<file path="src/rtl/risc_v_mike_pkg.sv">
`default_nettype none
// ============================================================================
// Module   : risc_v_mike_pkg
// Brief    : Shared widths and types for the risc_v_mike core: data width,
//            RV32 register-file depth, register address type and the
//            write-port bundle used by the integer register file.
// Revision : 1.0 - initial release
// ============================================================================
package risc_v_mike_pkg;

    localparam int DATA_32_W          = 32;
    localparam int REG_FILE_DEPTH_RV32 = 32;
    localparam int REG_ADDR_W         = $clog2(REG_FILE_DEPTH_RV32);

    typedef logic [REG_ADDR_W-1:0] t_register_addr;

    // One register-file write port: enable, destination and data.
    typedef struct packed {
        logic                 we;
        t_register_addr       waddr;
        logic [DATA_32_W-1:0] wdata;
    } t_rf_wr_port;

endpackage
`default_nettype wire

</file>
<file path="src/rtl/risc_v_mike_reg_file_sb_if.sv">
`default_nettype none
// ============================================================================
// Module   : risc_v_mike_reg_file_sb_if
// Brief    : Bundle of read, write and scoreboard signals between the
//            pipeline (master) and the integer register file (slave).
// Revision : 1.0 - initial release
// ============================================================================
interface risc_v_mike_reg_file_sb_if
    import risc_v_mike_pkg::*;
#(
    parameter int DATA_W       = DATA_32_W,
    parameter int ADDR_W       = REG_ADDR_W,
    parameter int NUM_RD_PORTS = 2
);

    logic [NUM_RD_PORTS-1:0][ADDR_W-1:0] rd_addr;
    logic [NUM_RD_PORTS-1:0][DATA_W-1:0] rd_data;
    logic [NUM_RD_PORTS-1:0]             rd_busy;

    logic                                alu_we;
    logic [ADDR_W-1:0]                   alu_waddr;
    logic [DATA_W-1:0]                   alu_wdata;

    logic                                mem_we;
    logic [ADDR_W-1:0]                   mem_waddr;
    logic [DATA_W-1:0]                   mem_wdata;

    logic                                sb_set;
    logic [ADDR_W-1:0]                   sb_set_addr;

    logic [ADDR_W:0]                     pending_cnt;
    logic                                sb_err;

    // Pipeline side: drives addresses, write ports and scoreboard set.
    modport master (
        output rd_addr,
        output alu_we, alu_waddr, alu_wdata,
        output mem_we, mem_waddr, mem_wdata,
        output sb_set, sb_set_addr,
        input  rd_data, rd_busy, pending_cnt, sb_err
    );

    // Register-file side.
    modport slave (
        input  rd_addr,
        input  alu_we, alu_waddr, alu_wdata,
        input  mem_we, mem_waddr, mem_wdata,
        input  sb_set, sb_set_addr,
        output rd_data, rd_busy, pending_cnt, sb_err
    );

endinterface
`default_nettype wire

</file>
<file path="src/rtl/risc_v_mike_rf_scoreboard.sv">
`default_nettype none
// ============================================================================
// Module   : risc_v_mike_rf_scoreboard
// Brief    : Per-register pending-load bits. Decode sets a bit when it issues
//            a load, load writeback clears it. Keeps a registered population
//            count and a sticky flag for hazards that escaped decode.
// Revision : 1.0 - initial release
// ============================================================================
module risc_v_mike_rf_scoreboard #(
    parameter int REG_FILE_DEPTH = 32,
    parameter int ADDR_W         = $clog2(REG_FILE_DEPTH)
) (
    input  wire logic                      clk,
    input  wire logic                      rst,
    input  wire logic                      i_sb_set,
    input  wire logic [ADDR_W-1:0]         i_sb_set_addr,
    input  wire logic                      i_mem_we,
    input  wire logic [ADDR_W-1:0]         i_mem_waddr,
    input  wire logic                      i_alu_we,
    input  wire logic [ADDR_W-1:0]         i_alu_waddr,
    output logic      [REG_FILE_DEPTH-1:0] o_sb_bits,
    output logic      [ADDR_W:0]           o_pending_cnt,
    output logic                           o_sb_err
);

    localparam int c_CNT_W = ADDR_W + 1;

    logic [REG_FILE_DEPTH-1:0] r_bits;
    logic [c_CNT_W-1:0]        r_cnt;
    logic                      r_err;

    logic [REG_FILE_DEPTH-1:0] w_set;
    logic [REG_FILE_DEPTH-1:0] w_clr;
    logic [REG_FILE_DEPTH-1:0] w_next;
    logic [c_CNT_W-1:0]        w_cnt;
    logic                      w_set_nz;
    logic                      w_mem_nz;
    logic                      w_alu_nz;
    logic                      w_err_now;

    // Next bit vector (set beats clear on the same address) and its popcount.
    always_comb begin
        w_set    = '0;
        w_clr    = '0;
        w_set_nz = i_sb_set && (i_sb_set_addr != '0);
        w_mem_nz = i_mem_we && (i_mem_waddr != '0);
        if (w_set_nz) begin
            w_set[i_sb_set_addr] = 1'b1;
        end
        if (w_mem_nz) begin
            w_clr[i_mem_waddr] = 1'b1;
        end
        w_next    = (r_bits & ~w_clr) | w_set;
        w_next[0] = 1'b0;
        w_cnt     = '0;
        for (int i = 0; i < REG_FILE_DEPTH; i++) begin
            w_cnt = w_cnt + c_CNT_W'(w_next[i]);
        end
    end

    // Hazards the pipeline should never produce; a load re-issued to a
    // register whose outstanding load retires this same cycle is legal.
    always_comb begin
        w_alu_nz  = i_alu_we && (i_alu_waddr != '0);
        w_err_now = 1'b0;
        if (w_alu_nz && w_mem_nz && (i_alu_waddr == i_mem_waddr)) begin
            w_err_now = 1'b1;
        end
        if (w_set_nz && r_bits[i_sb_set_addr] &&
            !(w_mem_nz && (i_mem_waddr == i_sb_set_addr))) begin
            w_err_now = 1'b1;
        end
        if (w_mem_nz && !r_bits[i_mem_waddr]) begin
            w_err_now = 1'b1;
        end
        if (w_alu_nz && r_bits[i_alu_waddr]) begin
            w_err_now = 1'b1;
        end
    end

    // Scoreboard state, pending count and sticky error.
    always_ff @(posedge clk) begin
        if (rst) begin
            r_bits <= '0;
            r_cnt  <= '0;
            r_err  <= 1'b0;
        end else begin
            r_bits <= w_next;
            r_cnt  <= w_cnt;
            r_err  <= r_err | w_err_now;
        end
    end

    assign o_sb_bits     = r_bits;
    assign o_pending_cnt = r_cnt;
    assign o_sb_err      = r_err;

endmodule
`default_nettype wire

</file>
<file path="src/rtl/risc_v_mike_reg_file_sb.sv">
`default_nettype none
// ============================================================================
// Module   : risc_v_mike_reg_file_sb
// Brief    : Integer register file with two write ports (ALU, load), x0 tied
//            to zero, optional write-to-read bypass and a pending-load
//            scoreboard for load-use hazard detection.
//            The write-port bundle is the shared RV32 struct, so DATA_W and
//            ADDR_W must not exceed DATA_32_W and REG_ADDR_W.
// Revision : 1.0 - initial release
// ============================================================================
module risc_v_mike_reg_file_sb
    import risc_v_mike_pkg::*;
#(
    parameter int DATA_W         = DATA_32_W,
    parameter int REG_FILE_DEPTH = REG_FILE_DEPTH_RV32,
    parameter int ADDR_W         = $clog2(REG_FILE_DEPTH),
    parameter int NUM_RD_PORTS   = 2,
    parameter int BYPASS_EN      = 1
) (
    input wire logic                   clk,
    input wire logic                   rst,
    risc_v_mike_reg_file_sb_if.slave   rf_if
);

    localparam int c_ALU_PORT = 0;
    localparam int c_MEM_PORT = 1;

    t_rf_wr_port [1:0]                         w_wr;
    logic [REG_FILE_DEPTH-1:0][DATA_W-1:0]     w_regs;
    logic [REG_FILE_DEPTH-1:0]                 w_sb_bits;

    // Pack both writeback ports into the shared write-port struct.
    always_comb begin
        w_wr[c_ALU_PORT].we    = rf_if.alu_we;
        w_wr[c_ALU_PORT].waddr = t_register_addr'(rf_if.alu_waddr);
        w_wr[c_ALU_PORT].wdata = DATA_32_W'(rf_if.alu_wdata);
        w_wr[c_MEM_PORT].we    = rf_if.mem_we;
        w_wr[c_MEM_PORT].waddr = t_register_addr'(rf_if.mem_waddr);
        w_wr[c_MEM_PORT].wdata = DATA_32_W'(rf_if.mem_wdata);
    end

    // x0 has no storage.
    assign w_regs[0] = '0;

    for (genvar i = 1; i < REG_FILE_DEPTH; i++) begin : g_reg
        logic [DATA_W-1:0] r_q;
        logic              w_alu_hit;
        logic              w_mem_hit;

        assign w_alu_hit = w_wr[c_ALU_PORT].we && (w_wr[c_ALU_PORT].waddr == t_register_addr'(i));
        assign w_mem_hit = w_wr[c_MEM_PORT].we && (w_wr[c_MEM_PORT].waddr == t_register_addr'(i));

        // Register storage; load data wins over ALU data on a collision.
        always_ff @(posedge clk) begin
            if (rst) begin
                r_q <= '0;
            end else if (w_mem_hit) begin
                r_q <= w_wr[c_MEM_PORT].wdata[DATA_W-1:0];
            end else if (w_alu_hit) begin
                r_q <= w_wr[c_ALU_PORT].wdata[DATA_W-1:0];
            end
        end

        assign w_regs[i] = r_q;
    end

    for (genvar p = 0; p < NUM_RD_PORTS; p++) begin : g_rd
        logic [ADDR_W-1:0] w_addr;
        logic              w_nz;
        logic              w_byp_mem;
        logic              w_byp_alu;
        logic [DATA_W-1:0] w_data;
        logic              w_busy;

        assign w_addr = rf_if.rd_addr[p];

        // Read mux: bypass the in-flight write (load first), else flop value;
        // a load retiring this cycle masks busy because its data is forwarded.
        always_comb begin
            w_nz      = (w_addr != '0);
            w_byp_mem = (BYPASS_EN != 0) && w_nz && w_wr[c_MEM_PORT].we &&
                        (w_wr[c_MEM_PORT].waddr == t_register_addr'(w_addr));
            w_byp_alu = (BYPASS_EN != 0) && w_nz && w_wr[c_ALU_PORT].we &&
                        (w_wr[c_ALU_PORT].waddr == t_register_addr'(w_addr));
            w_data    = '0;
            w_busy    = 1'b0;
            if (!rst) begin
                if (w_byp_mem) begin
                    w_data = w_wr[c_MEM_PORT].wdata[DATA_W-1:0];
                end else if (w_byp_alu) begin
                    w_data = w_wr[c_ALU_PORT].wdata[DATA_W-1:0];
                end else begin
                    w_data = w_regs[w_addr];
                end
                w_busy = w_sb_bits[w_addr] && !w_byp_mem;
            end
        end

        assign rf_if.rd_data[p] = w_data;
        assign rf_if.rd_busy[p] = w_busy;
    end

    risc_v_mike_rf_scoreboard #(
        .REG_FILE_DEPTH (REG_FILE_DEPTH),
        .ADDR_W         (ADDR_W)
    ) u_scoreboard (
        .clk           (clk),
        .rst           (rst),
        .i_sb_set      (rf_if.sb_set),
        .i_sb_set_addr (rf_if.sb_set_addr),
        .i_mem_we      (rf_if.mem_we),
        .i_mem_waddr   (rf_if.mem_waddr),
        .i_alu_we      (rf_if.alu_we),
        .i_alu_waddr   (rf_if.alu_waddr),
        .o_sb_bits     (w_sb_bits),
        .o_pending_cnt (rf_if.pending_cnt),
        .o_sb_err      (rf_if.sb_err)
    );

endmodule
`default_nettype wire

</file>
<file path="src/flat_wrapper.sv">
// flat-port wrapper written by rule: the top's interface ports become plain ports
module risc_v_mike_reg_file_sb_flat import risc_v_mike_pkg::*;
#(
    parameter int DATA_W         = DATA_32_W,
    parameter int REG_FILE_DEPTH = REG_FILE_DEPTH_RV32,
    parameter int ADDR_W         = $clog2(REG_FILE_DEPTH),
    parameter int NUM_RD_PORTS   = 2,
    parameter int BYPASS_EN      = 1
)
  (clk, rst, rf_if_rd_addr, rf_if_alu_we, rf_if_alu_waddr, rf_if_alu_wdata, rf_if_mem_we, rf_if_mem_waddr, rf_if_mem_wdata, rf_if_sb_set, rf_if_sb_set_addr, rf_if_rd_data, rf_if_rd_busy, rf_if_pending_cnt, rf_if_sb_err);
  risc_v_mike_reg_file_sb_if #(.DATA_W(DATA_W), .ADDR_W(ADDR_W), .NUM_RD_PORTS(NUM_RD_PORTS)) rf_if_i ();
  input wire logic clk;
  input wire logic rst;
  input wire logic [$bits(rf_if_i.rd_addr)-1:0] rf_if_rd_addr;
  input wire logic [$bits(rf_if_i.alu_we)-1:0] rf_if_alu_we;
  input wire logic [$bits(rf_if_i.alu_waddr)-1:0] rf_if_alu_waddr;
  input wire logic [$bits(rf_if_i.alu_wdata)-1:0] rf_if_alu_wdata;
  input wire logic [$bits(rf_if_i.mem_we)-1:0] rf_if_mem_we;
  input wire logic [$bits(rf_if_i.mem_waddr)-1:0] rf_if_mem_waddr;
  input wire logic [$bits(rf_if_i.mem_wdata)-1:0] rf_if_mem_wdata;
  input wire logic [$bits(rf_if_i.sb_set)-1:0] rf_if_sb_set;
  input wire logic [$bits(rf_if_i.sb_set_addr)-1:0] rf_if_sb_set_addr;
  output wire logic [$bits(rf_if_i.rd_data)-1:0] rf_if_rd_data;
  output wire logic [$bits(rf_if_i.rd_busy)-1:0] rf_if_rd_busy;
  output wire logic [$bits(rf_if_i.pending_cnt)-1:0] rf_if_pending_cnt;
  output wire logic [$bits(rf_if_i.sb_err)-1:0] rf_if_sb_err;
  assign rf_if_i.rd_addr = rf_if_rd_addr;
  assign rf_if_i.alu_we = rf_if_alu_we;
  assign rf_if_i.alu_waddr = rf_if_alu_waddr;
  assign rf_if_i.alu_wdata = rf_if_alu_wdata;
  assign rf_if_i.mem_we = rf_if_mem_we;
  assign rf_if_i.mem_waddr = rf_if_mem_waddr;
  assign rf_if_i.mem_wdata = rf_if_mem_wdata;
  assign rf_if_i.sb_set = rf_if_sb_set;
  assign rf_if_i.sb_set_addr = rf_if_sb_set_addr;
  assign rf_if_rd_data = rf_if_i.rd_data;
  assign rf_if_rd_busy = rf_if_i.rd_busy;
  assign rf_if_pending_cnt = rf_if_i.pending_cnt;
  assign rf_if_sb_err = rf_if_i.sb_err;
  risc_v_mike_reg_file_sb #(.DATA_W(DATA_W), .REG_FILE_DEPTH(REG_FILE_DEPTH), .ADDR_W(ADDR_W), .NUM_RD_PORTS(NUM_RD_PORTS), .BYPASS_EN(BYPASS_EN)) u_core (.clk(clk), .rst(rst), .rf_if(rf_if_i));
endmodule
</file>
<file path="config.mk">
export PLATFORM = ihp-sg13g2
export DESIGN_NAME = risc_v_mike_reg_file_sb_flat
export DESIGN_NICKNAME = d
export VERILOG_FILES = /design/src/rtl/risc_v_mike_pkg.sv /design/src/rtl/risc_v_mike_reg_file_sb_if.sv /design/src/rtl/risc_v_mike_rf_scoreboard.sv /design/src/rtl/risc_v_mike_reg_file_sb.sv /design/src/flat_wrapper.sv
export SDC_FILE = /design/constraint.sdc
export NUM_CORES = 2
export LEC_CHECK = 0
export BUFFER_PORTS_ARGS = -buffer_cell sg13g2_buf_2
export CAP_MARGIN = 20
export CORE_ASPECT_RATIO = 0.75
export CORE_UTILIZATION = 60
export CTS_CLUSTER_DIAMETER = 50
export DETAILED_ROUTE_END_ITERATION = 10
export PLACE_DENSITY = 0.77
export SYNTH_ARGS = -nofsm -noshare
export SYNTH_HDL_FRONTEND = slang
export SYNTH_HIERARCHICAL = 1
export SYNTH_SLANG_ARGS = --single-unit
</file>
<file path="constraint.sdc">
create_clock -name clk -period 5.3 [get_ports clk]
set_input_delay 1.06 -clock clk [delete_from_list [all_inputs] [get_ports clk]]
set_output_delay 1.06 -clock clk [all_outputs]
set_load 0.01 [all_outputs]
</file>
==> flow_summary.html <==
<table>
<tr><th>Metric</th><th>Value</th></tr>
<tr><th colspan="2">Die</th></tr>
<tr><td>Effective utilization at floorplan</td><td>60.6%</td></tr>
<tr><td>Well tap count</td><td>0</td></tr>
<tr><td>Die area</td><td>271000 sq um</td></tr>
<tr><td>Die boundary height</td><td>455 um</td></tr>
<tr><td>Core region area</td><td>233000 sq um</td></tr>
<tr><td>Floorplan die width</td><td>595 um</td></tr>
<tr><td>Number of ports placed on the die boundary</td><td>167</td></tr>
<tr><td>Count of standard-cell rows</td><td>110</td></tr>
<tr><th colspan="2">CTS</th></tr>
<tr><td>Post-CTS sizing</td><td>0</td></tr>
<tr><td>Post-CTS Hold Fix Bufs</td><td>0</td></tr>
<tr><td>Post-CTS setup buffer count</td><td>0</td></tr>
<tr><td>CTS tree</td><td>built</td></tr>
<tr><td>Cell chosen for the clock root</td><td>sg13g2_buf_16</td></tr>
<tr><td>Number of buffers created by CTS</td><td>203</td></tr>
<tr><td>Clock latency reported for the late side of the worst-skew pair</td><td>0.44 ns</td></tr>
<tr><td>Clock sink total</td><td>1029</td></tr>
<tr><td>Clk buf depth</td><td>4</td></tr>
<tr><td>Count of H-tree levels built during CTS</td><td>5</td></tr>
<tr><td>Clock-pin transition on the worst setup and hold timing paths</td><td>0.02 ns</td></tr>
<tr><th colspan="2">Synthesis</th></tr>
<tr><td>Most instantiated cells after synthesis</td><td>sg13g2_nor2_1, sg13g2_mux2_1, sg13g2_nor3_1</td></tr>
<tr><td>Seq cells post-synth</td><td>1029</td></tr>
<tr><td>Synth top area share</td><td>35.7%</td></tr>
<tr><td>Post-Synthesis Cell Area</td><td>141000 sq um</td></tr>
<tr><td>Largest cells by area after synthesis</td><td>sg13g2_dfrbpq_1, sg13g2_mux2_1, sg13g2_nor2_1, sg13g2_mux4_1, sg13g2_nor3_1</td></tr>
<tr><td>Average footprint of a synthesized cell</td><td>16.7 sq um</td></tr>
<tr><td>Yosys top cell by area</td><td>sg13g2_dfrbpq_1</td></tr>
<tr><td>Fraction of the yosys area taken by sequential cells</td><td>35.7%</td></tr>
<tr><td>Main synth FF type</td><td>sg13g2_dfrbpq_1</td></tr>
<tr><td>YS warnings</td><td>5</td></tr>
<tr><td>Dominant cell by count in the synthesized netlist</td><td>sg13g2_nor2_1</td></tr>
<tr><td>Synth Instances</td><td>8453</td></tr>
<tr><td>Distinct cell type count of the synthesized netlist</td><td>40</td></tr>
<tr><th colspan="2">Min path</th></tr>
<tr><td>Hold_sp</td><td>u_core/u_scoreboard/o_sb_err</td></tr>
<tr><td>Path class of the lowest-slack min-delay path</td><td>reg2reg</td></tr>
<tr><td>WHS Endpoint</td><td>u_core/u_scoreboard/o_sb_err</td></tr>
<tr><td>Min-Delay Path Depth</td><td>2</td></tr>
<tr><th colspan="2">Route</th></tr>
<tr><td>Count of TritonRoute iterations in the first routing pass</td><td>7</td></tr>
<tr><td>Wire length on Metal4</td><td>66200 um</td></tr>
<tr><td>Total Metal3 wirelength after detailed routing</td><td>218000 um</td></tr>
<tr><td>Length of routed wiring on Metal2</td><td>175000 um</td></tr>
<tr><td>Iteration-0 DRC Markers</td><td>9492</td></tr>
<tr><td>Total vias in the final route</td><td>77485</td></tr>
<tr><td>Post-route ant nets</td><td>0</td></tr>
<tr><td>Routed wire length</td><td>473000 um</td></tr>
<tr><td>Average vias per placed instance</td><td>7.61</td></tr>
<tr><td>Post-detailed-route wirelength per cell</td><td>46.5 um</td></tr>
<tr><td>Drt drc</td><td>0</td></tr>
<tr><th colspan="2">Placed design</th></tr>
<tr><td>GPL Wtd Cong</td><td>0.684</td></tr>
<tr><td>Half-perimeter wire length after detailed placement</td><td>369000 um</td></tr>
<tr><td>Pre-CTS setup slack</td><td>0.595 ns</td></tr>
<tr><td>Input/output buffers</td><td>165</td></tr>
<tr><td>Cell Area, Placed</td><td>147000 sq um</td></tr>
<tr><th colspan="2">STA</th></tr>
<tr><td>Number of max-slew violations in the final report</td><td>0</td></tr>
<tr><td>Setup Skew</td><td>0.00321 ns</td></tr>
<tr><td>Fin worst setup slack</td><td>0.413 ns</td></tr>
<tr><td>Unrepaired setup endpoints after global routing</td><td>no</td></tr>
<tr><td>Time the final worst path needs with I/O delays and setup</td><td>4.89 ns</td></tr>
<tr><td>Worst slew margin relative to its limit</td><td>52.1%</td></tr>
<tr><td>Slew at the pin closest to its max-slew limit</td><td>1.20 ns</td></tr>
<tr><td>Period utilisation layout</td><td>92.2%</td></tr>
<tr><td>Maximum frequency from static timing analysis</td><td>205 MHz</td></tr>
<tr><td>Final Hold Viols</td><td>0</td></tr>
<tr><td>Final setup violating endpoints</td><td>0</td></tr>
<tr><td>Setup TNS</td><td>0 ns</td></tr>
<tr><td>Number of max-fanout violations in the final report</td><td>1</td></tr>
<tr><th colspan="2">Critical path</th></tr>
<tr><td>Type of the worst setup path</td><td>in2out</td></tr>
<tr><td>Critical path fanouts, max</td><td>8</td></tr>
<tr><td>Sequence of cells on the critical path</td><td>buf_2, buf_1, xor2_1, nor4_2, nand2_2, nand3_1, buf_4, buf_1, nor4_2, a21o_1, buf_2</td></tr>
<tr><td>Dominant delay contributor by cell family on the critical path</td><td>simple AND/OR/NAND/NOR gates</td></tr>
<tr><td>Required time at the worst-slack endpoint</td><td>4.24 ns</td></tr>
<tr><td>Data arrival time of the critical path</td><td>3.83 ns</td></tr>
<tr><td>Path length in cells of the critical path</td><td>11</td></tr>
<tr><td>CP Buf/Inv Count</td><td>5</td></tr>
<tr><td>Flop2flop setup slack</td><td>2.27 ns</td></tr>
<tr><td>CP Capture Type</td><td>output port</td></tr>
<tr><td>RR Startpoint</td><td>u_core/u_scoreboard/o_sb_bits[5]</td></tr>
<tr><td>Critical-path cell with the highest stage delay</td><td>sg13g2_nand3_1</td></tr>
<tr><td>Depth of the worst register-to-register path</td><td>14</td></tr>
<tr><td>Launching element type of the critical path</td><td>primary input</td></tr>
<tr><td>Worst path max stage delay</td><td>0.95 ns</td></tr>
<tr><td>Reg2reg end</td><td>u_core/u_scoreboard/o_pending_cnt[3]</td></tr>
<tr><th colspan="2">Layout</th></tr>
<tr><td>Fin area</td><td>157000 sq um</td></tr>
<tr><td>Fill count</td><td>10808</td></tr>
<tr><td>Proportion of layout cells with a drive suffix above 1</td><td>5.61%</td></tr>
<tr><td>NumNets Final</td><td>10175</td></tr>
<tr><td>Area growth from synthesis to final layout</td><td>11.4%</td></tr>
<tr><th colspan="2">GRT</th></tr>
<tr><td>Number of antenna violations at the first check in global routing</td><td>9</td></tr>
<tr><td>Overall track demand over capacity in global routing</td><td>21.6%</td></tr>
<tr><td>Pin count of the biggest net entering global routing</td><td>17</td></tr>
<tr><td>Overflow left after global routing</td><td>0</td></tr>
<tr><td>Number of global-route vias before repair</td><td>71800</td></tr>
<tr><td>Global-route wire length before repair</td><td>653000 um</td></tr>
<tr><th colspan="2">Power and ir drop</th></tr>
<tr><td>Cell Pwr Density</td><td>141 nW/um^2</td></tr>
<tr><td>Leakage component of the power</td><td>5.69 uW</td></tr>
<tr><td>Total chip power</td><td>22100 uW</td></tr>
<tr><td>Peak supply drop</td><td>4.48 mV</td></tr>
<tr><th colspan="2">Status</th></tr>
<tr><td>Result of the run</td><td>finished, violations left</td></tr>
<tr><td>Violated checks</td><td>max-fanout violations</td></tr>
<tr><th colspan="2">Flow run</th></tr>
<tr><td>Max-Cap Viols</td><td>0</td></tr>
</table>
-- worst max path at each step --
stage,start,endpoint
global route,rf_if_rd_addr[1],rf_if_rd_data[23]
CTS,rf_if_rd_addr[5],rf_if_rd_data[34]
detailed placement,rf_if_rd_addr[1],rf_if_rd_data[23]
floorplan,rf_if_mem_waddr[3],u_core/u_scoreboard/o_pending_cnt[3]
global placement,rf_if_rd_addr[7],rf_if_rd_data[47]
finish,rf_if_rd_addr[1],rf_if_rd_data[23]
-- metrics by stage --
step / hold slack (ns) / util (%) / std cells
floorplan: 0.336 / - / 9481
global placement: 0.350 / 63.0 / 9876
detailed placement: 0.350 / 63.0 / 9876
CTS: 0.361 / 67.5 / 10169
global route: 0.385 / 67.5 / 10175
finish: 0.352 / 67.5 / 10176
-- layer usage --
layer	vias up	global-route usage [%]	part of all wire, %
Metal1	33247	-	-
Metal2	36078	43.6	37
Metal3	7237	36.6	46
Metal4	923	5.22	14
Metal5	-	1.83	3.0
-- power by group --
group | switching, uW | internal (uW) | total (uW)
Combinational | 1320 | 827 | 2140
Sequential | 92.2 | 10700 | 10800
Clock | 2970 | 6190 | 9170
-- sequential cells by signal, summed over array words and instances, names as in the netlist --
name	flops
u_core/g.r_q	992
u_core/u_scoreboard/o_pending_cnt	5
u_core/u_scoreboard/o_sb_bits	31
u_core/u_scoreboard/o_sb_err	1
-- kinds of logic after synthesis --
kind of cell              synth area share [%]
buffers and inverters                     9.88
xor gates and xnor gates                 0.751
other                                   0.0154
and+or+nand+nor                           23.0
muxes                                     24.7
DFF                                       35.7
AOI/OAI and AO/OA                         5.99
-- final cells by class --
class | instances | area, sq um | area share [%]
multi-input cells | 6237 | 76700 | 48.8
flip-flops and latches | 1029 | 50400 | 32.1
repair buffers | 1537 | 11700 | 7.43
clock buffers | 233 | 10200 | 6.46
tie cells | 1031 | 7480 | 4.76
clock inverters | 60 | 423 | 0.269
inverters | 42 | 236 | 0.150
diodes | 7 | 38.1 | 0.0242
-- worst register-to-register path: stages, from the launching register on --
cell             delay [ns]
sg13g2_dfrbpq_1        0.24
sg13g2_a22oi_1         0.20
sg13g2_xor2_1          0.17
sg13g2_xnor2_1         0.15
sg13g2_xor2_1          0.15
sg13g2_xnor2_1         0.20
sg13g2_xnor2_1         0.27
sg13g2_a21oi_1         0.13
sg13g2_nor4_1          0.21
sg13g2_xor2_1          0.19
sg13g2_xor2_1          0.20
sg13g2_a221oi_1        0.25
sg13g2_nor4_2          0.10
sg13g2_a221oi_1        0.24
sg13g2_mux2_1          0.21
-- layout by cell type, fill, tap and decap left out, types with 7 or more instances in the layout --
cell,count
sg13g2_inv_4,9
sg13g2_dfrbpq_1,1029
sg13g2_or3_1,28
sg13g2_a21o_1,27
sg13g2_mux4_1,399
sg13g2_nand2b_1,158
sg13g2_nand3b_1,7
sg13g2_nand2_1,122
sg13g2_buf_1,1282
sg13g2_xor2_1,28
sg13g2_nor4_1,46
sg13g2_tiehi,1029
sg13g2_or2_1,54
sg13g2_buf_2,248
sg13g2_nand4_1,41
sg13g2_nor4_2,17
sg13g2_mux2_1,1082
sg13g2_nand3_1,62
sg13g2_nor3_1,1057
sg13g2_a21oi_1,80
sg13g2_nor2b_1,163
sg13g2_o21ai_1,257
sg13g2_and2_1,25
sg13g2_buf_16,214
sg13g2_inv_2,30
sg13g2_buf_8,21
sg13g2_xnor2_1,45
sg13g2_a22oi_1,65
sg13g2_a221oi_1,298
sg13g2_nor2_1,2139
sg13g2_nor2_2,14
sg13g2_antennanp,7
sg13g2_inv_1,63
Note: power is estimated with default switching activity, not from simulation.
